**src/rtl/l1a_match_queue_pkg.sv**
```systemverilog
// Shared types for the L1A match-verdict queue: entry layout and output FSM encoding.
package l1a_match_queue_pkg;

    localparam int unsigned L1N_W_DEF = 12;

    typedef struct packed {
        logic                 match;
        logic [L1N_W_DEF-1:0] l1n;
    } entry_t;

    typedef enum logic {
        StEmpty   = 1'b0,
        StPresent = 1'b1
    } state_e;

endpackage

```
**src/rtl/l1a_match_queue_if.sv**
```systemverilog
// Verdict input and readout handshake bundle; master is the queue, slave the surrounding logic.
interface l1a_match_queue_if #(
    parameter int unsigned L1N_W = 12
) ();

    logic             MATCHR;
    logic             NO_MATCH;
    logic             L1N_RST;
    logic             EVT_READY;
    logic             EVT_VALID;
    logic             EVT_MATCH;
    logic [L1N_W-1:0] EVT_L1N;

    modport master (
        input  MATCHR,
        input  NO_MATCH,
        input  L1N_RST,
        input  EVT_READY,
        output EVT_VALID,
        output EVT_MATCH,
        output EVT_L1N
    );

    modport slave (
        output MATCHR,
        output NO_MATCH,
        output L1N_RST,
        output EVT_READY,
        input  EVT_VALID,
        input  EVT_MATCH,
        input  EVT_L1N
    );

endinterface

```
**src/rtl/l1a_match_queue_sync_fifo_ram.sv**
```systemverilog
// Generic storage array with one write port and a registered read port.
module sync_fifo_ram #(
    parameter int unsigned WIDTH = 8,
    parameter int unsigned DEPTH = 8,
    localparam int unsigned AW   = $clog2(DEPTH)
) (
    input  logic             clk_i,
    input  logic             rst_i,
    input  logic             we_i,
    input  logic [AW-1:0]    waddr_i,
    input  logic [WIDTH-1:0] wdata_i,
    input  logic             re_i,
    input  logic [AW-1:0]    raddr_i,
    output logic [WIDTH-1:0] rdata_o
);

    logic [WIDTH-1:0] mem_q [DEPTH];
    logic [WIDTH-1:0] rdata_q;

    always_ff @(posedge clk_i) begin
        if (we_i) begin
            mem_q[waddr_i] <= wdata_i;
        end
    end

    // Write-first bypass so an entry written this cycle can be read out on the same edge.
    always_ff @(posedge clk_i or posedge rst_i) begin
        if (rst_i) begin
            rdata_q <= '0;
        end else if (re_i) begin
            rdata_q <= (we_i && (waddr_i == raddr_i)) ? wdata_i : mem_q[raddr_i];
        end
    end

    assign rdata_o = rdata_q;

endmodule

```
**src/rtl/l1a_match_queue.sv**
```systemverilog
// Tags MATCHR/NO_MATCH verdicts with a running L1A number and queues them for readout,
// with sticky overflow, protocol-error and stall status.
module l1a_match_queue
    import l1a_match_queue_pkg::*;
#(
    parameter int unsigned DEPTH = 8,
    parameter int unsigned L1N_W = L1N_W_DEF,
    parameter int unsigned TO_W  = 10
) (
    input  logic                   CLK,
    input  logic                   RST,
    l1a_match_queue_if.master      bus,
    output logic [$clog2(DEPTH):0] COUNT,
    output logic                   FULL,
    output logic                   OVERFLOW,
    output logic                   PROT_ERR,
    output logic                   STALL
);

    localparam int unsigned AW = $clog2(DEPTH);
    localparam int unsigned CW = AW + 1;
    localparam int unsigned EW = L1N_W + 1;

    typedef struct packed {
        logic             match;
        logic [L1N_W-1:0] l1n;
    } q_entry_t;

    state_e           state_q, state_d;
    logic [AW-1:0]    wptr_q, wptr_d, rptr_q, rptr_d;
    logic [CW-1:0]    cnt_q, cnt_d;
    logic [L1N_W-1:0] l1n_q, l1n_d;
    logic [TO_W-1:0]  to_q, to_d;
    logic             ovf_q, ovf_d, perr_q, perr_d, stall_q, stall_d;
    logic             push, pop, full, push_acc, rd_en;
    q_entry_t         wr_entry, rd_entry;
    logic [EW-1:0]    rd_data;

    assign push     = bus.MATCHR | bus.NO_MATCH;
    assign full     = (cnt_q == CW'(DEPTH));
    assign pop      = (state_q == StPresent) & bus.EVT_READY;
    // When full, a concurrent pop frees the presented slot, so the push still fits.
    assign push_acc = push & (~full | pop);

    assign wr_entry.match = bus.MATCHR;
    assign wr_entry.l1n   = bus.L1N_RST ? '0 : l1n_q;

    always_comb begin
        state_d = state_q;
        wptr_d  = wptr_q;
        rptr_d  = rptr_q;
        l1n_d   = l1n_q;
        to_d    = to_q;
        ovf_d   = ovf_q;
        perr_d  = perr_q;
        stall_d = stall_q;
        rd_en   = 1'b0;

        if (push_acc) wptr_d = wptr_q + AW'(1);
        if (pop)      rptr_d = rptr_q + AW'(1);
        cnt_d = cnt_q + CW'(push_acc) - CW'(pop);

        if (push) begin
            l1n_d = wr_entry.l1n + L1N_W'(1);
        end else if (bus.L1N_RST) begin
            l1n_d = '0;
        end
        if (push && !push_acc)              ovf_d  = 1'b1;
        if (bus.MATCHR && bus.NO_MATCH)     perr_d = 1'b1;

        unique case (state_q)
            StEmpty: begin
                to_d = '0;
                if (push_acc) begin
                    rd_en   = 1'b1;
                    state_d = StPresent;
                end
            end
            StPresent: begin
                if (pop) begin
                    to_d  = '0;
                    rd_en = (cnt_d != '0);
                    if (cnt_d == '0) state_d = StEmpty;
                end else if (to_q == '1) begin
                    stall_d = 1'b1;
                end else begin
                    to_d = to_q + TO_W'(1);
                end
            end
            default: state_d = StEmpty;
        endcase
    end

    always_ff @(posedge CLK or posedge RST) begin
        if (RST) begin
            state_q <= StEmpty;
            wptr_q  <= '0;
            rptr_q  <= '0;
            cnt_q   <= '0;
            l1n_q   <= '0;
            to_q    <= '0;
            ovf_q   <= 1'b0;
            perr_q  <= 1'b0;
            stall_q <= 1'b0;
        end else begin
            state_q <= state_d;
            wptr_q  <= wptr_d;
            rptr_q  <= rptr_d;
            cnt_q   <= cnt_d;
            l1n_q   <= l1n_d;
            to_q    <= to_d;
            ovf_q   <= ovf_d;
            perr_q  <= perr_d;
            stall_q <= stall_d;
        end
    end

    // The RAM read register doubles as the presented-entry register.
    sync_fifo_ram #(
        .WIDTH (EW),
        .DEPTH (DEPTH)
    ) u_ram (
        .clk_i   (CLK),
        .rst_i   (RST),
        .we_i    (push_acc),
        .waddr_i (wptr_q),
        .wdata_i (wr_entry),
        .re_i    (rd_en),
        .raddr_i (rptr_d),
        .rdata_o (rd_data)
    );

    assign rd_entry      = q_entry_t'(rd_data);
    assign bus.EVT_VALID = (state_q == StPresent);
    assign bus.EVT_MATCH = rd_entry.match;
    assign bus.EVT_L1N   = rd_entry.l1n;
    assign COUNT         = cnt_q;
    assign FULL          = full;
    assign OVERFLOW      = ovf_q;
    assign PROT_ERR      = perr_q;
    assign STALL         = stall_q;

endmodule

```
**src/flat_wrapper.sv**
```systemverilog
// flat-port wrapper written by rule: the top's interface ports become plain ports
module l1a_match_queue_flat import l1a_match_queue_pkg::*;
#(
    parameter int unsigned DEPTH = 8,
    parameter int unsigned L1N_W = L1N_W_DEF,
    parameter int unsigned TO_W  = 10
)
  (CLK, RST, COUNT, FULL, OVERFLOW, PROT_ERR, STALL, bus_MATCHR, bus_NO_MATCH, bus_L1N_RST, bus_EVT_READY, bus_EVT_VALID, bus_EVT_MATCH, bus_EVT_L1N);
  l1a_match_queue_if #(.L1N_W(L1N_W)) bus_i ();
  input  logic CLK;
  input  logic RST;
  output logic [$clog2(DEPTH):0] COUNT;
  output logic FULL;
  output logic OVERFLOW;
  output logic PROT_ERR;
  output logic STALL;
  input wire logic [$bits(bus_i.MATCHR)-1:0] bus_MATCHR;
  input wire logic [$bits(bus_i.NO_MATCH)-1:0] bus_NO_MATCH;
  input wire logic [$bits(bus_i.L1N_RST)-1:0] bus_L1N_RST;
  input wire logic [$bits(bus_i.EVT_READY)-1:0] bus_EVT_READY;
  output wire logic [$bits(bus_i.EVT_VALID)-1:0] bus_EVT_VALID;
  output wire logic [$bits(bus_i.EVT_MATCH)-1:0] bus_EVT_MATCH;
  output wire logic [$bits(bus_i.EVT_L1N)-1:0] bus_EVT_L1N;
  assign bus_i.MATCHR = bus_MATCHR;
  assign bus_i.NO_MATCH = bus_NO_MATCH;
  assign bus_i.L1N_RST = bus_L1N_RST;
  assign bus_i.EVT_READY = bus_EVT_READY;
  assign bus_EVT_VALID = bus_i.EVT_VALID;
  assign bus_EVT_MATCH = bus_i.EVT_MATCH;
  assign bus_EVT_L1N = bus_i.EVT_L1N;
  l1a_match_queue #(.DEPTH(DEPTH), .L1N_W(L1N_W), .TO_W(TO_W)) u_core (.CLK(CLK), .RST(RST), .bus(bus_i), .COUNT(COUNT), .FULL(FULL), .OVERFLOW(OVERFLOW), .PROT_ERR(PROT_ERR), .STALL(STALL));
endmodule
```
**config.mk**
```make
export PLATFORM = ihp-sg13g2
export DESIGN_NAME = l1a_match_queue_flat
export DESIGN_NICKNAME = d
export VERILOG_FILES = /design/src/rtl/l1a_match_queue_pkg.sv /design/src/rtl/l1a_match_queue_if.sv /design/src/rtl/l1a_match_queue_sync_fifo_ram.sv /design/src/rtl/l1a_match_queue.sv /design/src/flat_wrapper.sv
export SDC_FILE = /design/constraint.sdc
export NUM_CORES = 1
export LEC_CHECK = 0
export BUFFER_PORTS_ARGS = -buffer_cell sg13g2_buf_2
export CELL_PAD_IN_SITES_DETAIL_PLACEMENT = 1
export CELL_PAD_IN_SITES_GLOBAL_PLACEMENT = 2
export CORE_UTILIZATION = 40
export CTS_CLUSTER_SIZE = 8
export DETAILED_ROUTE_END_ITERATION = 6
export GPL_ROUTABILITY_DRIVEN = 0
export PLACE_DENSITY = 0.81
export SYNTH_ARGS = -nofsm -noshare
export SYNTH_HDL_FRONTEND = slang
export SYNTH_SLANG_ARGS = --single-unit
```
**constraint.sdc**
```tcl
create_clock -name CLK -period 1.5 [get_ports CLK]
set_clock_uncertainty 0.1 [all_clocks]
set_input_delay 0 -clock CLK [delete_from_list [all_inputs] [get_ports CLK]]
set_output_delay 0 -clock CLK [all_outputs]
set_load 0.01 [all_outputs]
```
**ihp-sg13g2_excerpts/config.mk**
```make
# Some lines of ihp-sg13g2/config.mk
# A value set with ?= is a default, which the design's own settings replace.
export DONT_USE_CELLS += \
sg13g2_lgcp_1 \
sg13g2_sighold \
sg13g2_slgcp_1 \
sg13g2_dfrbp_2
export MIN_ROUTING_LAYER    ?= Metal2
export MAX_ROUTING_LAYER    ?= Metal5
```
**ihp-sg13g2_excerpts/tech.lef**
```lef
# Some lines of ihp-sg13g2/lef/sg13g2_tech.lef
LAYER Metal1
  TYPE ROUTING ;
  DIRECTION HORIZONTAL ;
  PITCH 0.42 ;
  WIDTH 0.16 ;
END Metal1
LAYER Metal2
  TYPE ROUTING ;
  DIRECTION VERTICAL ;
  PITCH 0.48 ;
  WIDTH 0.20 ;
END Metal2
LAYER Metal3
  TYPE ROUTING ;
  DIRECTION HORIZONTAL ;
  PITCH 0.42 ;
  WIDTH 0.20 ;
END Metal3
LAYER Metal4
  TYPE ROUTING ;
  DIRECTION VERTICAL ;
  PITCH 0.48 ;
  WIDTH 0.20 ;
END Metal4
LAYER Metal5
  TYPE ROUTING ;
  DIRECTION HORIZONTAL ;
  PITCH 0.42 ;
  WIDTH 0.20 ;
END Metal5
# Some lines of ihp-sg13g2/lef/sg13g2_stdcell.lef
SITE CoreSite
  CLASS CORE ;
  SIZE 0.48 BY 3.78 ;
END CoreSite
```
**ihp-sg13g2_excerpts/setRC.tcl**
```tcl
# Some lines of ihp-sg13g2/setRC.tcl
# kohm/um and pF/um, for estimates until the routed wires are extracted.
set_layer_rc -layer Metal2 -resistance 2.53519E-03 -capacitance 1.69121E-04
set_layer_rc -layer Metal3 -resistance 1.54329E-03 -capacitance 1.82832E-04
set_layer_rc -layer Metal4 -resistance 6.31424E-04 -capacitance 1.66454E-04
set_layer_rc -layer Metal5 -resistance 6.84051E-04 -capacitance 8.57431E-05
set_wire_rc -signal -resistance 2.07259E-03 -capacitance 1.73072E-04
set_wire_rc -clock -resistance 2.48603E-03 -capacitance 1.44812E-04
```
**ihp-sg13g2_excerpts/cells.lib**
```liberty
/* An excerpt, not the whole library; the values are those that the flow read. It holds, for a
   selection of cell families, the type with the most instances after synthesis of run 1. It also
   covers part of the worst setup path after synthesis of run 1. Some of that path's arcs have their
   delay table, in full. Where several tables fit an arc's edges, the slowest sets its delay; tables
   that set no delay on this path are left out. The other tables are samples, cut to their first
   index points. Everything else is left out. */
/* ihp-sg13g2/lib/sg13g2_stdcell_typ_1p20V_25C.lib */
library (sg13g2_stdcell_typ_1p20V_25C) {
  delay_model : table_lookup;
  capacitive_load_unit (1,pf);
  leakage_power_unit : "1pW";
  time_unit : "1ns";
  voltage_unit : "1V";
  nom_temperature : 25;
  nom_voltage : 1.2;
  operating_conditions (sg13g2_stdcell_typ_1p20V_25C) {
    process : 1;
    temperature : 25;
    voltage : 1.2;
  }
  lu_table_template (TIMING_DELAY_7x7ds1) {
    variable_1 : input_net_transition;
    variable_2 : total_output_net_capacitance;
  }
  power_lut_template (passive_POWER_7x1ds1) {
    variable_1 : input_transition_time;
  }
  cell (sg13g2_dfrbpq_1) {
    area : 48.9888;
    cell_leakage_power : 510.516;
    pin (Q) {
      direction : "output";
      function : "IQ";
      timing () {
        related_pin : "CLK";
        timing_sense : non_unate;
        timing_type : rising_edge;
        cell_rise (TIMING_DELAY_7x7ds1) {
          index_1 ("0.0186, 0.0966, 0.174, 0.3294, 0.6408, 1.263, 2.5074");
          index_2 ("0.001, 0.0234, 0.039, 0.0648, 0.108, 0.18, 0.3");
          values ( \
            "0.156312, 0.221556, 0.264872, 0.336742, 0.456284, 0.655461, 0.98727", \
            "0.193883, 0.259702, 0.303134, 0.374646, 0.494267, 0.693571, 1.02603", \
            "0.219552, 0.28525, 0.328671, 0.400172, 0.519756, 0.718981, 1.05283", \
            "0.258003, 0.323679, 0.367198, 0.438686, 0.558207, 0.75734, 1.0894", \
            "0.313349, 0.378983, 0.422406, 0.494019, 0.613563, 0.812697, 1.14462", \
            "0.389671, 0.455303, 0.498808, 0.570266, 0.689911, 0.889149, 1.22102", \
            "0.492522, 0.55849, 0.601935, 0.673454, 0.793027, 0.992345, 1.32417" \
          );
        }
      }
    }
    pin (CLK) {
      direction : "input";
      capacitance : 0.00276968;
      internal_power () {
        rise_power (passive_POWER_7x1ds1) {
          index_1 ("0.0186, 0.0966, 0.174");
          values ( \
            "0.0110468, 0.0106605, 0.0106869" \
          );
        }
      }
    }
    pin (D) {
      direction : "input";
      capacitance : 0.00141962;
    }
    pin (RESET_B) {
      direction : "input";
      capacitance : 0.00508666;
    }
    ff (IQ,IQN) {
      clear : "RESET_B'";
      clocked_on : "CLK";
      next_state : "D";
    }
  }
  cell (sg13g2_mux2_1) {
    area : 18.144;
    cell_leakage_power : 246.339;
    pin (X) {
      direction : "output";
      function : "(!S*A0)+(S*A1)";
      timing () {
        related_pin : "S";
        timing_sense : negative_unate;
        timing_type : combinational;
        when : "(A0 * !A1)";
        cell_fall (TIMING_DELAY_7x7ds1) {
          index_1 ("0.0186, 0.0966, 0.174, 0.3294, 0.6408, 1.263, 2.5074");
          index_2 ("0.001, 0.0234, 0.039, 0.0648, 0.108, 0.18, 0.3");
          values ( \
            "0.138607, 0.204684, 0.240811, 0.299048, 0.395457, 0.555442, 0.821987", \
            "0.171992, 0.237997, 0.274246, 0.332492, 0.428918, 0.58914, 0.855724", \
            "0.193266, 0.259153, 0.295551, 0.353757, 0.450214, 0.610351, 0.876965", \
            "0.223782, 0.289763, 0.326061, 0.384371, 0.480781, 0.640974, 0.90745", \
            "0.268417, 0.334422, 0.370815, 0.429111, 0.525507, 0.685743, 0.952196", \
            "0.330238, 0.396961, 0.433315, 0.491585, 0.588106, 0.748273, 1.01484", \
            "0.412935, 0.481315, 0.517845, 0.576458, 0.672935, 0.833431, 1.0999" \
          );
        }
      }
    }
    pin (A0) {
      direction : "input";
      capacitance : 0.00278055;
    }
    pin (A1) {
      direction : "input";
      capacitance : 0.00288461;
    }
    pin (S) {
      direction : "input";
      capacitance : 0.00505031;
    }
  }
  cell (sg13g2_nor2_1) {
    area : 7.2576;
    cell_leakage_power : 82.9235;
    pin (Y) {
      direction : "output";
      function : "!(A+B)";
    }
    pin (A) {
      direction : "input";
      capacitance : 0.00304068;
    }
    pin (B) {
      direction : "input";
      capacitance : 0.00291906;
    }
  }
}
```
======== Use of the excerpt's cells after synthesis of run 1 ========
cells by type
  cell              count  area of all instances (um^2)
  mux2_1            162    2939.3
  dfrbpq_1          153    7495.3
  nor2_1            55     399.2
  other types (31)  329    3230.9
  total             699    14064.7

======== Slew, load and delay along the worst setup path after synthesis of run 1 ========
OpenSTA, ideal clock, no wires.
start of the path
  path type ............................... flip-flop to flip-flop
  launch clock arrival .................... 0.0000 ns
arc by arc
  cell      timing arc  edge in and out  input transition (ns)  output load (pF)  cell delay (ns)  arrival at the output (ns)
  dfrbpq_1  CLK to Q    rise to rise     0.0000                 0.0187            0.1988           0.1988
  buf_8     A to X      rise to rise     0.0851                 0.0259            0.0980           0.2968
  nor2b_1   A to Y      rise to fall     0.0293                 0.0058            0.0367           0.3335
  nand2_1   B to Y      fall to rise     0.0334                 0.0154            0.0744           0.4078
  inv_2     A to Y      rise to fall     0.0770                 0.0190            0.0597           0.4676
  a221oi_1  B2 to Y     fall to rise     0.0444                 0.0198            0.2853           0.7528
  nand2_2   B to Y      rise to fall     0.3128                 0.0160            0.1388           0.8916
  nor2_2    B to Y      fall to rise     0.0932                 0.0240            0.1336           1.0252
  buf_8     A to X      rise to rise     0.1222                 0.0510            0.1218           1.1470
  mux2_1    S to X      rise to fall     0.0426                 0.0014            0.1502           1.2972
end of the path
  arrival ................................. 1.2972 ns
  required time ........................... 1.2774 ns
  path slack .............................. -0.0197 ns

==> results of run 1 <==
critical path, delay by kind of cell, from the launching register on:
family	cells	cell delay, ps
simple gates	4	580
flops	1	200
buf+inv	3	330
compound gates	1	70
xor+xnor	1	160
logic make-up (layout without fill, tap and decap cells):
group,count (synthesis),in the layout,share of synthesized area
AND/OR/NAND/NOR,182,182,0.119
multiplexers,162,162,0.209
flip-flops,153,153,0.533
buffers and inverters,88,274,0.0512
AO/OA/AOI/OAI,87,87,0.0606
XOR/XNOR,26,26,0.0268
other,1,104,0.000516
timing repair:
item	CTS	global route
endpoints found under the hold margin	33	0
setup buffers	15	19
pin swaps	31	17
hold buffers	9	0
gates resized for setup	27	43
setup endpoints to repair	88	110
flip-flops by register name (all words and copies together) (netlist names), 3 cells and up:
register,flops
u_core.wptr_q,3
u_core.l1n_q,12
u_core.u_ram.rdata_o,13
u_core.COUNT,4
u_core.u_ram.mem_q,104
u_core.rptr_q,3
u_core.to_q,10
final timing paths:
kind / from / end / slack, ps / cells after the start
min in group asynchronous: RST / u_core.OVERFLOW$_DFFE_PP0P_ / 230 / 3
max reg2reg: u_core.bus.EVT_VALID$_DFF_PP0_ / u_core.u_ram.rdata_o[10]$_DFFE_PP0P_ / -60 / 9
min: bus_EVT_READY / u_core.rptr_q[2]$_DFF_PP0_ / 100 / 6
max: u_core.bus.EVT_VALID$_DFF_PP0_ / u_core.u_ram.rdata_o[10]$_DFFE_PP0P_ / -60 / 9
max in group asynchronous: RST / u_core.u_ram.rdata_o[7]$_DFFE_PP0P_ / 700 / 5
min reg2reg: u_core.STALL$_DFFE_PP0P_ / u_core.STALL$_DFFE_PP0P_ / 180 / 2
area by class of cell:
class	count	area (um^2)
Timing Repair Buffer	188	2250
Inverter	30	165
Tie cell	104	755
Clock inverter	7	38.1
Clock buffer	49	1500
Sequential cell	153	7500
Fill cell	2186	16600
Multi-Input combinational cell	457	5910
cells in the final DEF (no fill, tap or decap), types with 5 or more instances in the layout:
cell and count:
sg13g2_nand2_1 19, sg13g2_tiehi 104, sg13g2_a21oi_1 37, sg13g2_buf_2 54, sg13g2_buf_16 19, sg13g2_nor2_2 7, sg13g2_nor2_1 50, sg13g2_mux2_1 162
sg13g2_nor2b_1 26, sg13g2_xor2_1 10, sg13g2_nand3_1 8, sg13g2_a22oi_1 15, sg13g2_buf_1 81, sg13g2_buf_4 9, sg13g2_inv_1 36, sg13g2_dfrbpq_1 150
sg13g2_nor3_1 20, sg13g2_buf_8 65, sg13g2_dlygate4sd3_1 9, sg13g2_xnor2_1 16, sg13g2_o21ai_1 25, sg13g2_or4_1 13, sg13g2_nand2b_1 5
layer usage:
metal	vias to the layer above	part of all wire	track usage	wire (um)
Metal1	3014	-	-	-
Metal2	2747	0.57	0.211	17000
Metal3	77	0.41	0.124	12200
Metal4	0	0.028	0.00239	836
Metal5	-	0	0	0
metrics by stage:
stage	setup slack, ps	setup TNS [ps]	util	area, um^2
after floorplan	16.8	0	-	14800
after global placement	-187	-3060	0.452	15700
after detailed placement	-195	-4670	0.452	15700
after CTS	-40.3	-266	0.511	17700
after global routing	-147	-5380	0.523	18100
final	-57.5	-391	0.523	18100
where the power goes:
part | internal, uW | switching [uW]
Clock | 3170 | 1400
Combinational | 2900 | 2380
Sequential | 6520 | 289
Total | 12600 | 4070
==> metrics.md, run 1 <==
| Metric | Value |
|---|---|
| Pin count of the biggest net entering global routing | `17` |
| Core ar. | `0.0347 mm^2` |
| Dominant cell type by count on the critical path | `sg13g2_buf_8` |
| Sort of element at the start of the critical path | `flop` |
| Antenna violations before repair | `0` |
| Reported leakage power | `1.08 uW` |
| Worst-path cell chain | `buf_1 > buf_8 > nand2_2 > xnor2_1 > nand2_1 > buf_8 > nor2_1 > or4_1 > a22oi_1` |
| Fraction of the yosys area taken by sequential cells | `0.533` |
| Clock Latency Late Sink | `370 ps` |
| Worst slew slack as a fraction of its limit | `0.814` |
| Timing-limited maximum frequency | `642 MHz` |
| Via density | `5.91` |
| Remaining global-route overflow | `0` |
| Worst setup path category | `flop to flop` |
| Die boundary width | `223 um` |
| Post-synthesis cell type with the largest combined area | `sg13g2_dfrbpq_1` |
| Die Footprint | `0.0495 mm^2` |
| Via count of the first global-routing pass | `6,441` |
| Max IR drop VDD | `15,700 uV` |
| Gate count after technology mapping | `699` |
| CTS tree | `done` |
| Synth cell count leaders | `sg13g2_mux2_1 (162), sg13g2_dfrbpq_1 (153), sg13g2_nor2_1 (55)` |
| WP data arrival | `1700 ps` |
| Count of unique library cells instantiated by Yosys | `34` |
| HPWL reported at the end of detailed placement | `22.0 mm` |
| Final worst hold slack | `103 ps` |
| Number of port buffers | `27` |
| Unrepaired setup endpoints after global routing | `true` |
| Slack of the critical path | `-57.5 ps` |
| Number of nets in the finished design | `989` |
| Share of post-route cells with drive strength above 1 | `0.178` |
| Critical path data required time | `1640 ps` |
| Total number of vias | `5,838` |
| DR WL/cell | `30.4 um` |
| Count of pins over their slew limit | `0` |
| Clk Tree Root Cell | `sg13g2_buf_8` |
| Min Tclk post-route | `1560 ps` |
| Number of hold violations in the final report | `0` |
| Cell types with the largest area share after synthesis | `sg13g2_dfrbpq_1 (53%), sg13g2_mux2_1 (21%), sg13g2_nor2_1 (2.8%)` |
| Total routed wirelength | `30.0 mm` |
| Slowest library cell on the worst path | `sg13g2_nand2_1` |
| Count of standard-cell rows | `49` |
| Final Cycle Share | `1.04` |
| Worst min-delay path class | `input pin to flop` |
| # DRC | `0` |
| Share of the synthesized area in the top cell type | `0.533` |
| Detailed Route Iter0 Violations | `268` |
| Starting Density | `0.406` |
| Number of setup violations in the final report | `12` |
| Num ports | `28` |
| Type of element capturing the critical path | `flop` |
| Max-fanout violation count | `1` |
| Critical path fanouts, max | `6` |
| Post-route insts no fill | `988` |
| Failing checks | `fanout limit, setup timing` |
| Count of antenna-violating nets left after detailed routing | `0` |
| Worst Tran Pin Value | `467 ps` |
| Number of instances in the placed design | `890` |
| Largest stage delay on the critical path | `270 ps` |
| Result of the run | `finished, violations left` |
| Die height | `223 um` |
| H-tree Lvls | `5` |
| CTS Buf Count | `49` |
| Commonest register cell after synthesis | `sg13g2_dfrbpq_1` |
| Overall power of the completed layout | `16,700 uW` |
| Post-Syn Area | `0.0141 mm^2` |
| Number of flip-flops and latches in the synthesized netlist | `153` |
| Tapcells inserted | `0` |
| Area growth, synth to finish | `28.8%` |
| Max cap viols | `0` |
| Synthesized area per cell | `20.1 um^2` |
| CTS sink cnt | `153` |
| Power Dens Cells | `920 mW/mm^2` |
| Buffer depth of the longest clock path | `3` |
| Clock-pin slew on the worst setup and hold paths | `30 ps` |
| Number of warnings printed during yosys synthesis | `1` |
| Global-route wire length before repair | `46.3 mm` |
| Number of optimization iterations in the first detailed-route pass | `4` |
| Number of antenna repair diodes | `0` |
| Global-route usage over all layers | `0.0822` |
| Most repeated cell in the gate-level netlist after synthesis | `sg13g2_mux2_1` |
Power figures use the tool's default switching activity.
==> inputs of run 2 (changes only) <==
--- a/config.mk
+++ b/config.mk
@@ -12,7 +12,7 @@
 export CTS_CLUSTER_SIZE = 8
 export DETAILED_ROUTE_END_ITERATION = 6
 export GPL_ROUTABILITY_DRIVEN = 0
-export PLACE_DENSITY = 0.81
+export PLACE_DENSITY = 0.77
 export SYNTH_ARGS = -nofsm -noshare
 export SYNTH_HDL_FRONTEND = slang
 export SYNTH_SLANG_ARGS = --single-unit
==> metrics.md, run 2 (synthesized netlist as in run 1, its figures left out) <==
| Metric | Value |
|---|---|
| Number of setup violations in the final report | `11 (-1)` |
| Total routed wirelength | `28.7 mm (-4.2%)` |
| Clock Latency Late Sink | `370 ps (about the same)` |
| Worst-path cell chain | `nand4_1 > buf_2 > buf_2 > xor2_1 > buf_2 > buf_8 > mux2_1 > nor2_1 > or4_1 > a22oi_1` |
| Highest layer used for signal routing | `Metal4` |
| Worst Tran Pin Value | `432 ps (-34.7 ps)` |
| Failing checks | `fanout limit, setup timing` |
| WP data arrival | `1680 ps (-20 ps)` |
| Post-placement setup slack | `-89.2 ps (+106 ps)` |
| Total routed wire length on the Metal2 layer | `16.3 mm (-3.7%)` |
| Clock-pin slew on the worst setup and hold paths | `30 ps (about the same)` |
| Count of pins over their slew limit | `0 (unchanged)` |
| Cell depth of the worst flop-to-flop path | `10 (+1)` |
| Cell depth of the worst hold path | `1 (-5)` |
| Most frequent cells in the layout | `sg13g2_mux2_1 (162), sg13g2_dfrbpq_1 (149), sg13g2_tiehi (104)` |
| CTS tree | `done` |
| Leading cell type in the layout, fill and taps excluded | `sg13g2_mux2_1` |
| Number of antenna repair diodes | `0 (unchanged)` |
| Antenna violations before repair | `0 (unchanged)` |
| Timing-limited maximum frequency | `647 MHz (+0.79%)` |
| Category of cells accounting for the largest share of critical-path delay | `buffers and inverters` |
| Final-layout fill cell count | `2,214 (+1.3%)` |
| Buffer depth of the longest clock path | `3 (unchanged)` |
| Count of standard-cell rows | `49 (unchanged)` |
| Remaining global-route overflow | `0 (unchanged)` |
| Largest stage delay on the critical path | `210 ps (-60 ps)` |
| Number of port buffers | `27 (unchanged)` |
| Unrepaired setup endpoints after global routing | `true` |
| HPWL reported at the end of detailed placement | `21.8 mm (-0.96%)` |
| Dominant cell type by count on the critical path | `sg13g2_buf_2` |
| Count of antenna-violating nets left after detailed routing | `0 (unchanged)` |
| Final total negative setup slack | `-302 ps (+88.7 ps)` |
| Number of nets in the finished design | `971 (-1.8%)` |
| Worst hold path startpoint | `u_core.OVERFLOW$_DFFE_PP0P_` |
| Metal4 Routed Length | `302 um (-64%)` |
| Max cap viols | `0 (unchanged)` |
| Num ports | `28 (unchanged)` |
| Final Cycle Share | `1.03 (-0.00814)` |
| Via count of the first global-routing pass | `6,337 (-1.6%)` |
| Total number of vias | `5,725 (-1.9%)` |
| Routed Metal3 length | `12.1 mm (-0.77%)` |
| Via density | `5.90 (-0.12%)` |
| Slowest library cell on the worst path | `sg13g2_or4_1` |
| Final worst hold slack | `184 ps (+81.1 ps)` |
| Reported leakage power | `1.10 uW (+2.5%)` |
| Post-route insts no fill | `970 (-1.8%)` |
| Die Footprint | `0.0495 mm^2 (unchanged)` |
| Number of hold violations in the final report | `0 (unchanged)` |
| Sort of element at the start of the critical path | `flop` |
| Clk Tree Root Cell | `sg13g2_buf_8` |
| Capture point of the worst reg-to-reg path | `u_core.u_ram.rdata_o[7]$_DFFE_PP0P_` |
| Type of element capturing the critical path | `flop` |
| Global-route wire length before repair | `44.7 mm (-3.5%)` |
| Die height | `223 um (unchanged)` |
| CTS Buf Count | `49 (unchanged)` |
| Result of the run | `finished, violations left` |
| Die boundary width | `223 um (unchanged)` |
| Starting Density | `0.406 (unchanged)` |
| Critical register-to-register path startpoint | `u_core.rptr_q[0]$_DFF_PP0_` |
| Reg2Reg Setup Slack | `-50 ps (about the same)` |
| Power Dens Cells | `919 mW/mm^2 (-0.11%)` |
| Max reg flops | `104 (unchanged)` |
| Slack of the critical path | `-45.3 ps (+12.2 ps)` |
| Share of post-route cells with drive strength above 1 | `0.160 (-0.0183)` |
| Number of instances in the placed design | `891 (+0.11%)` |
| Worst setup path category | `flop to flop` |
| Max-fanout violation count | `1 (unchanged)` |
| Global-route usage over all layers | `0.0791 (-0.00309)` |
| Worst min-delay path class | `flop to flop` |
| Overall power of the completed layout | `16,200 uW (-2.7%)` |
| # DRC | `0 (unchanged)` |
| DR WL/cell | `29.6 um (-2.4%)` |
| Register name with the most flops | `u_core.u_ram.mem_q` |
| Min Tclk post-route | `1550 ps (-12.2 ps)` |
| Core ar. | `0.0347 mm^2 (unchanged)` |
| Critical path fanouts, max | `8 (+2)` |
| Worst Hold Endpoint | `u_core.OVERFLOW$_DFFE_PP0P_` |
| Worst slew slack as a fraction of its limit | `0.828 (+0.0138)` |
| Max IR drop VDD | `7370 uV (-53%)` |
| Number of optimization iterations in the first detailed-route pass | `4 (unchanged)` |
| Pin count of the biggest net entering global routing | `17 (unchanged)` |
| CTS sink cnt | `153 (unchanged)` |
| Critical path data required time | `1640 ps (about the same)` |
| Area growth, synth to finish | `25.4%` |
| H-tree Lvls | `5 (unchanged)` |
| Total buffers and inverters traversed by the critical path | `4 (+1)` |
| Detailed Route Iter0 Violations | `272 (+1.5%)` |
| Tapcells inserted | `0 (unchanged)` |
-- run 2: cell types whose count changed in the layout (fill, tap and decap cells not counted), moves of 2 or more --
cell / delta
sg13g2_and3_2: -2
sg13g2_buf_8: -11
sg13g2_dlygate4sd3_1: -3
sg13g2_buf_2: -4
sg13g2_buf_1: +4
sg13g2_buf_16: -3
sg13g2_and3_1: +2
-- run 2: how the worst max path moves through the flow --
stage                          startpoint                                    to  slack [ps]  cells past startpoint
6_report       u_core.rptr_q[0]$_DFF_PP0_   u_core.u_ram.rdata_o[7]$_DFFE_PP0P_         -50                     10
5_1_grt        u_core.rptr_q[0]$_DFF_PP0_   u_core.u_ram.rdata_o[0]$_DFFE_PP0P_        -120                      7
3_3_place_gp   u_core.rptr_q[2]$_DFF_PP0_   u_core.u_ram.rdata_o[0]$_DFFE_PP0P_         -60                      9
2_1_floorplan   u_core.COUNT[0]$_DFF_PP0_   u_core.u_ram.mem_q[3][10]$_DFFE_PP_          20                      9
4_1_cts        u_core.rptr_q[1]$_DFF_PP0_   u_core.u_ram.rdata_o[7]$_DFFE_PP0P_         -20                      9
3_5_place_dp   u_core.rptr_q[2]$_DFF_PP0_  u_core.u_ram.rdata_o[11]$_DFFE_PP0P_         -90                      8
-- run 2: repair_timing --
action / in CTS / in global routing
resized for setup: 18 / 29
endpoints found under the hold margin: 38 / 0
endpoints found under the setup margin: 32 / 94
setup buffers: 6 / 13
hold buffers: 6 / 0
pin swaps: 26 / 27
cloned: 0 / 0
-- run 2: routing by layer --
metal   track usage  vias to the layer above
Metal1            -                     2979
Metal2        0.201                     2690
Metal3        0.122                       56
Metal4      0.00204                        0
Metal5            0                        -
-- run 2: layout make-up --
class | instances | area [um^2] | area share
inverters | 30 | 165 | 0.00936
flip-flops and latches | 153 | 7500 | 0.425
clock buffers | 49 | 1500 | 0.0853
clock inverters | 7 | 38.1 | 0.00216
multi-input cells | 457 | 5900 | 0.334
repair buffers | 170 | 1780 | 0.101
tie cells | 104 | 755 | 0.0428
-- run 2: through the flow --
step | instance area, um^2 | utilization
final | 17600 | 0.509
after global routing | 17600 | 0.509
after CTS | 17400 | 0.502
after detailed placement | 15700 | 0.452
after global placement | 15700 | 0.452
after floorplan | 14800 | -
-- run 2: worst reg2reg max path, stage delays in order, from the launching register on --
cell and delay (ps):
sg13g2_dfrbpq_2 200, sg13g2_nand4_1 110, sg13g2_buf_2 110, sg13g2_buf_2 80, sg13g2_xor2_1 100, sg13g2_buf_2 120
sg13g2_buf_8 100, sg13g2_mux2_1 140, sg13g2_nor2_1 40, sg13g2_or4_1 210, sg13g2_a22oi_1 80
-- run 2: power breakdown --
group	total, uW	internal, uW	switching [uW]
Sequential	6810	6520	290
Combinational	4800	2540	2260
Clock	4590	3170	1420
Total	16200	12200	3970
==> inputs of run 3 (changes only) <==
--- a/config.mk
+++ b/config.mk
@@ -8,11 +8,12 @@
 export BUFFER_PORTS_ARGS = -buffer_cell sg13g2_buf_2
 export CELL_PAD_IN_SITES_DETAIL_PLACEMENT = 1
 export CELL_PAD_IN_SITES_GLOBAL_PLACEMENT = 2
-export CORE_UTILIZATION = 40
+export CORE_UTILIZATION = 48
 export CTS_CLUSTER_SIZE = 8
 export DETAILED_ROUTE_END_ITERATION = 6
 export GPL_ROUTABILITY_DRIVEN = 0
-export PLACE_DENSITY = 0.77
+export PLACE_DENSITY = 0.87
+export SKIP_LAST_GASP = 1
 export SYNTH_ARGS = -nofsm -noshare
 export SYNTH_HDL_FRONTEND = slang
 export SYNTH_SLANG_ARGS = --single-unit
==> constraint.sdc (replaced) <==
create_clock -name CLK -period 1.8 [get_ports CLK]
set_clock_uncertainty 0.1 [all_clocks]
set_input_delay 0 -clock CLK [delete_from_list [all_inputs] [get_ports CLK]]
set_output_delay 0 -clock CLK [all_outputs]
set_load 0.01 [all_outputs]
==> metrics.md, run 3 (synthesized netlist as in run 1, its figures left out) <==
| Metric | Value |
|---|---|
| Result of the run | `finished, violations left` |
| Failing checks | `fanout limit` |
| HPWL reported at the end of detailed placement | `20.5 mm (-6.0%)` |
| Proportion of power drawn by flip-flops and latches | `0.437 (+0.017)` |
| Max IR drop VDD | `14,800 uV (+100%)` |
| Number of instances in the placed design | `850 (-4.6%)` |
| Max reg flops | `104 (unchanged)` |
| Buffer depth of the longest clock path | `3 (unchanged)` |
| Die height | `206 um (-7.3%)` |
| Final-layout fill cell count | `1,712 (-23%)` |
| Antenna violations before repair | `0 (unchanged)` |
| Remaining global-route overflow | `0 (unchanged)` |
| Via density | `6.03 (+2.2%)` |
| Type of element capturing the critical path | `flop` |
| Worst Hold Endpoint | `u_core.u_ram.mem_q[2][12]$_DFFE_PP_` |
| Number of antenna repair diodes | `0 (unchanged)` |
| Leading cell type in the layout, fill and taps excluded | `sg13g2_mux2_1` |
| Post-route insts no fill | `915 (-5.7%)` |
| Total area of sequential cells | `0.00750 mm^2 (about the same)` |
| Pin count of the biggest net entering global routing | `17 (unchanged)` |
| Die Footprint | `0.0425 mm^2 (-14%)` |
| Fraction of power spent switching nets | `0.250 (+0.00492)` |
| Worst slew slack as a fraction of its limit | `0.760 (-0.0673)` |
| Critical path data required time | `1940 ps (+300 ps)` |
| Number of port buffers | `27 (unchanged)` |
| Global-route wire length before repair | `43.5 mm (-2.7%)` |
| Max cap viols | `0 (unchanged)` |
| Global-route usage over all layers | `0.0904 (+0.0113)` |
| DR WL/cell | `30.6 um (+3.2%)` |
| Number of hold violations in the final report | `0 (unchanged)` |
| CTS Buf Count | `49 (unchanged)` |
| Reported leakage power | `0.753 uW (-32%)` |
| Total number of vias | `5,519 (-3.6%)` |
| Metal4 Routed Length | `374 um (+24%)` |
| Count of antenna-violating nets left after detailed routing | `0 (unchanged)` |
| Power Dens Cells | `774 mW/mm^2 (-16%)` |
| Number of nets in the finished design | `916 (-5.7%)` |
| Core ar. | `0.0284 mm^2 (-18%)` |
| CTS tree | `done` |
| Net Switching | `3260 uW (-18%)` |
| Via count of the first global-routing pass | `6,124 (-3.4%)` |
| Max-fanout violation count | `1 (unchanged)` |
| Routed Metal3 length | `11.9 mm (-1.4%)` |
| Power Internal | `9800 uW (-20%)` |
| Gate power share | `0.269 (-0.027)` |
| Critical path fanouts, max | `8 (unchanged)` |
| Critical register-to-register path startpoint | `u_core.rptr_q[0]$_DFF_PP0_` |
| Worst Tran Pin Value | `601 ps (+169 ps)` |
| Worst hold path startpoint | `bus_MATCHR` |
| Slowest library cell on the worst path | `sg13g2_dfrbpq_1` |
| Most frequent cells in the layout | `sg13g2_mux2_1 (162), sg13g2_dfrbpq_1 (152), sg13g2_tiehi (104)` |
| Worst setup path category | `flop to flop` |
| Share of post-route cells with drive strength above 1 | `0.110 (-0.0494)` |
| WP data arrival | `1880 ps (+200 ps)` |
| Timing-limited maximum frequency | `574 MHz (-11%)` |
| Cell depth of the worst hold path | `3 (+2)` |
| Total routed wire length on the Metal2 layer | `15.7 mm (-4.0%)` |
| Min Tclk post-route | `1740 ps (+198 ps)` |
| Number of optimization iterations in the first detailed-route pass | `4 (unchanged)` |
| Num ports | `28 (unchanged)` |
| Count of standard-cell rows | `44 (-10%)` |
| Starting Density | `0.495 (+0.0892)` |
| H-tree Lvls | `5 (unchanged)` |
| Total routed wirelength | `28.0 mm (-2.6%)` |
| Clk Tree Root Cell | `sg13g2_buf_8` |
| Cell depth of the worst flop-to-flop path | `8 (-2)` |
| Capture point of the worst reg-to-reg path | `u_core.u_ram.rdata_o[3]$_DFFE_PP0P_` |
| Number of setup violations in the final report | `0 (-11)` |
| Register name with the most flops | `u_core.u_ram.mem_q` |
| Clock-pin slew on the worst setup and hold paths | `30 ps (about the same)` |
| Area growth, synth to finish | `19.9%` |
| Reg2Reg Setup Slack | `60 ps (+100 ps)` |
| Final Cycle Share | `0.969 (-0.0617)` |
| Clock Latency Late Sink | `370 ps (about the same)` |
| Sort of element at the start of the critical path | `flop` |
| Tapcells inserted | `0 (unchanged)` |
| Worst min-delay path class | `input pin to flop` |
| Overall power of the completed layout | `13,100 uW (-19%)` |
| Combined area of the multi-input logic cells | `0.00584 mm^2 (-0.95%)` |
| # DRC | `0 (unchanged)` |
| Unrepaired setup endpoints after global routing | `true` |
| Die boundary width | `206 um (-7.3%)` |
| Largest stage delay on the critical path | `260 ps (+50 ps)` |
| CTS sink cnt | `153 (unchanged)` |
| Clock group share of total power | `0.294 (+0.011)` |
| Worst-path cell chain | `nand3_1 > xnor2_1 > a221oi_1 > nor3_2 > buf_8 > buf_1 > or4_1 > a22oi_1` |
| Detailed Route Iter0 Violations | `269 (-1.1%)` |
| Count of pins over their slew limit | `0 (unchanged)` |
-- run 3: cell types whose count changed in the layout (fill, tap and decap cells not counted), sizes merged --
cell,change
buf,-54
dlygate4sd3,-1
-- run 3: final cells by class --
type | instances | share of cell area
Multi-Input combinational cell | 457 | 0.346
Timing Repair Buffer | 115 | 0.0633
Sequential cell | 153 | 0.444
Tie cell | 104 | 0.0447
Inverter | 30 | 0.00979
Clock buffer | 49 | 0.0892
Clock inverter | 7 | 0.00226
-- run 3: worst max-delay path by stage --
stage,cells past startpoint,to,startpoint
final,8,u_core.u_ram.rdata_o[3]$_DFFE_PP0P_,u_core.rptr_q[0]$_DFF_PP0_
after global routing,8,u_core.u_ram.rdata_o[3]$_DFFE_PP0P_,u_core.rptr_q[0]$_DFF_PP0_
after CTS,8,u_core.u_ram.rdata_o[3]$_DFFE_PP0P_,u_core.bus.EVT_VALID$_DFF_PP0_
after detailed placement,8,u_core.u_ram.rdata_o[4]$_DFFE_PP0P_,u_core.bus.EVT_VALID$_DFF_PP0_
after global placement,8,u_core.u_ram.rdata_o[4]$_DFFE_PP0P_,u_core.bus.EVT_VALID$_DFF_PP0_
after floorplan,9,u_core.u_ram.mem_q[3][10]$_DFFE_PP_,u_core.COUNT[0]$_DFF_PP0_
-- run 3: repair_timing --
action / in CTS / in global routing
endpoints found under the hold margin: 38 / 0
setup buffers: 0 / 4
gates resized for setup: 0 / 1
setup endpoints to repair: 0 / 46
hold buffers: 5 / 0
-- run 3: worst max-delay path, delay by kind of cell, from the launching register on --
kind / cells / cell delay (ps)
xor gates and xnor gates: 1 / 140
and+or+nand+nor: 3 / 530
buffers and inverters: 2 / 250
DFF: 1 / 260
AOI/OAI and AO/OA: 2 / 320
-- run 3: power groups by stage --
| stage | sequential, uW | combinational [uW] | clock [uW] |
|---|---|---|---|
| floorplan | 5670 | 2480 | 0 |
| global placement | 5720 | 3370 | 0 |
| global route | 5770 | 3810 | 4040 |
| detailed placement | 5750 | 3440 | 0 |
| finish | 5710 | 3510 | 3840 |
| CTS | 5720 | 3490 | 3860 |
-- run 3: metal layers --
| metal | GRT usage | share of wire | up-vias |
|---|---|---|---|
| Metal4 | 0.000104 | 0.013 | 0 |
| Metal5 | 0 | 0 | - |
| Metal2 | 0.233 | 0.56 | 2584 |
| Metal3 | 0.139 | 0.43 | 70 |
| Metal1 | - | - | 2865 |
-- run 3: through the flow --
| step | util | area, um^2 | hold slack [ps] | setup TNS [ps] | worst slack, ps |
|---|---|---|---|---|---|
| 3_5_place_dp | 0.535 | 15200 | 145 | 0 | 59.5 |
| 4_1_cts | 0.592 | 16800 | 151 | 0 | 36.6 |
| 3_3_place_gp | 0.535 | 15200 | 147 | 0 | 126 |
| 5_1_grt | 0.594 | 16900 | 164 | -15.8 | -13.6 |
| 6_report | 0.594 | 16900 | 160 | 0 | 56.7 |
| 2_1_floorplan | - | 14800 | 59.4 | 0 | 280 |
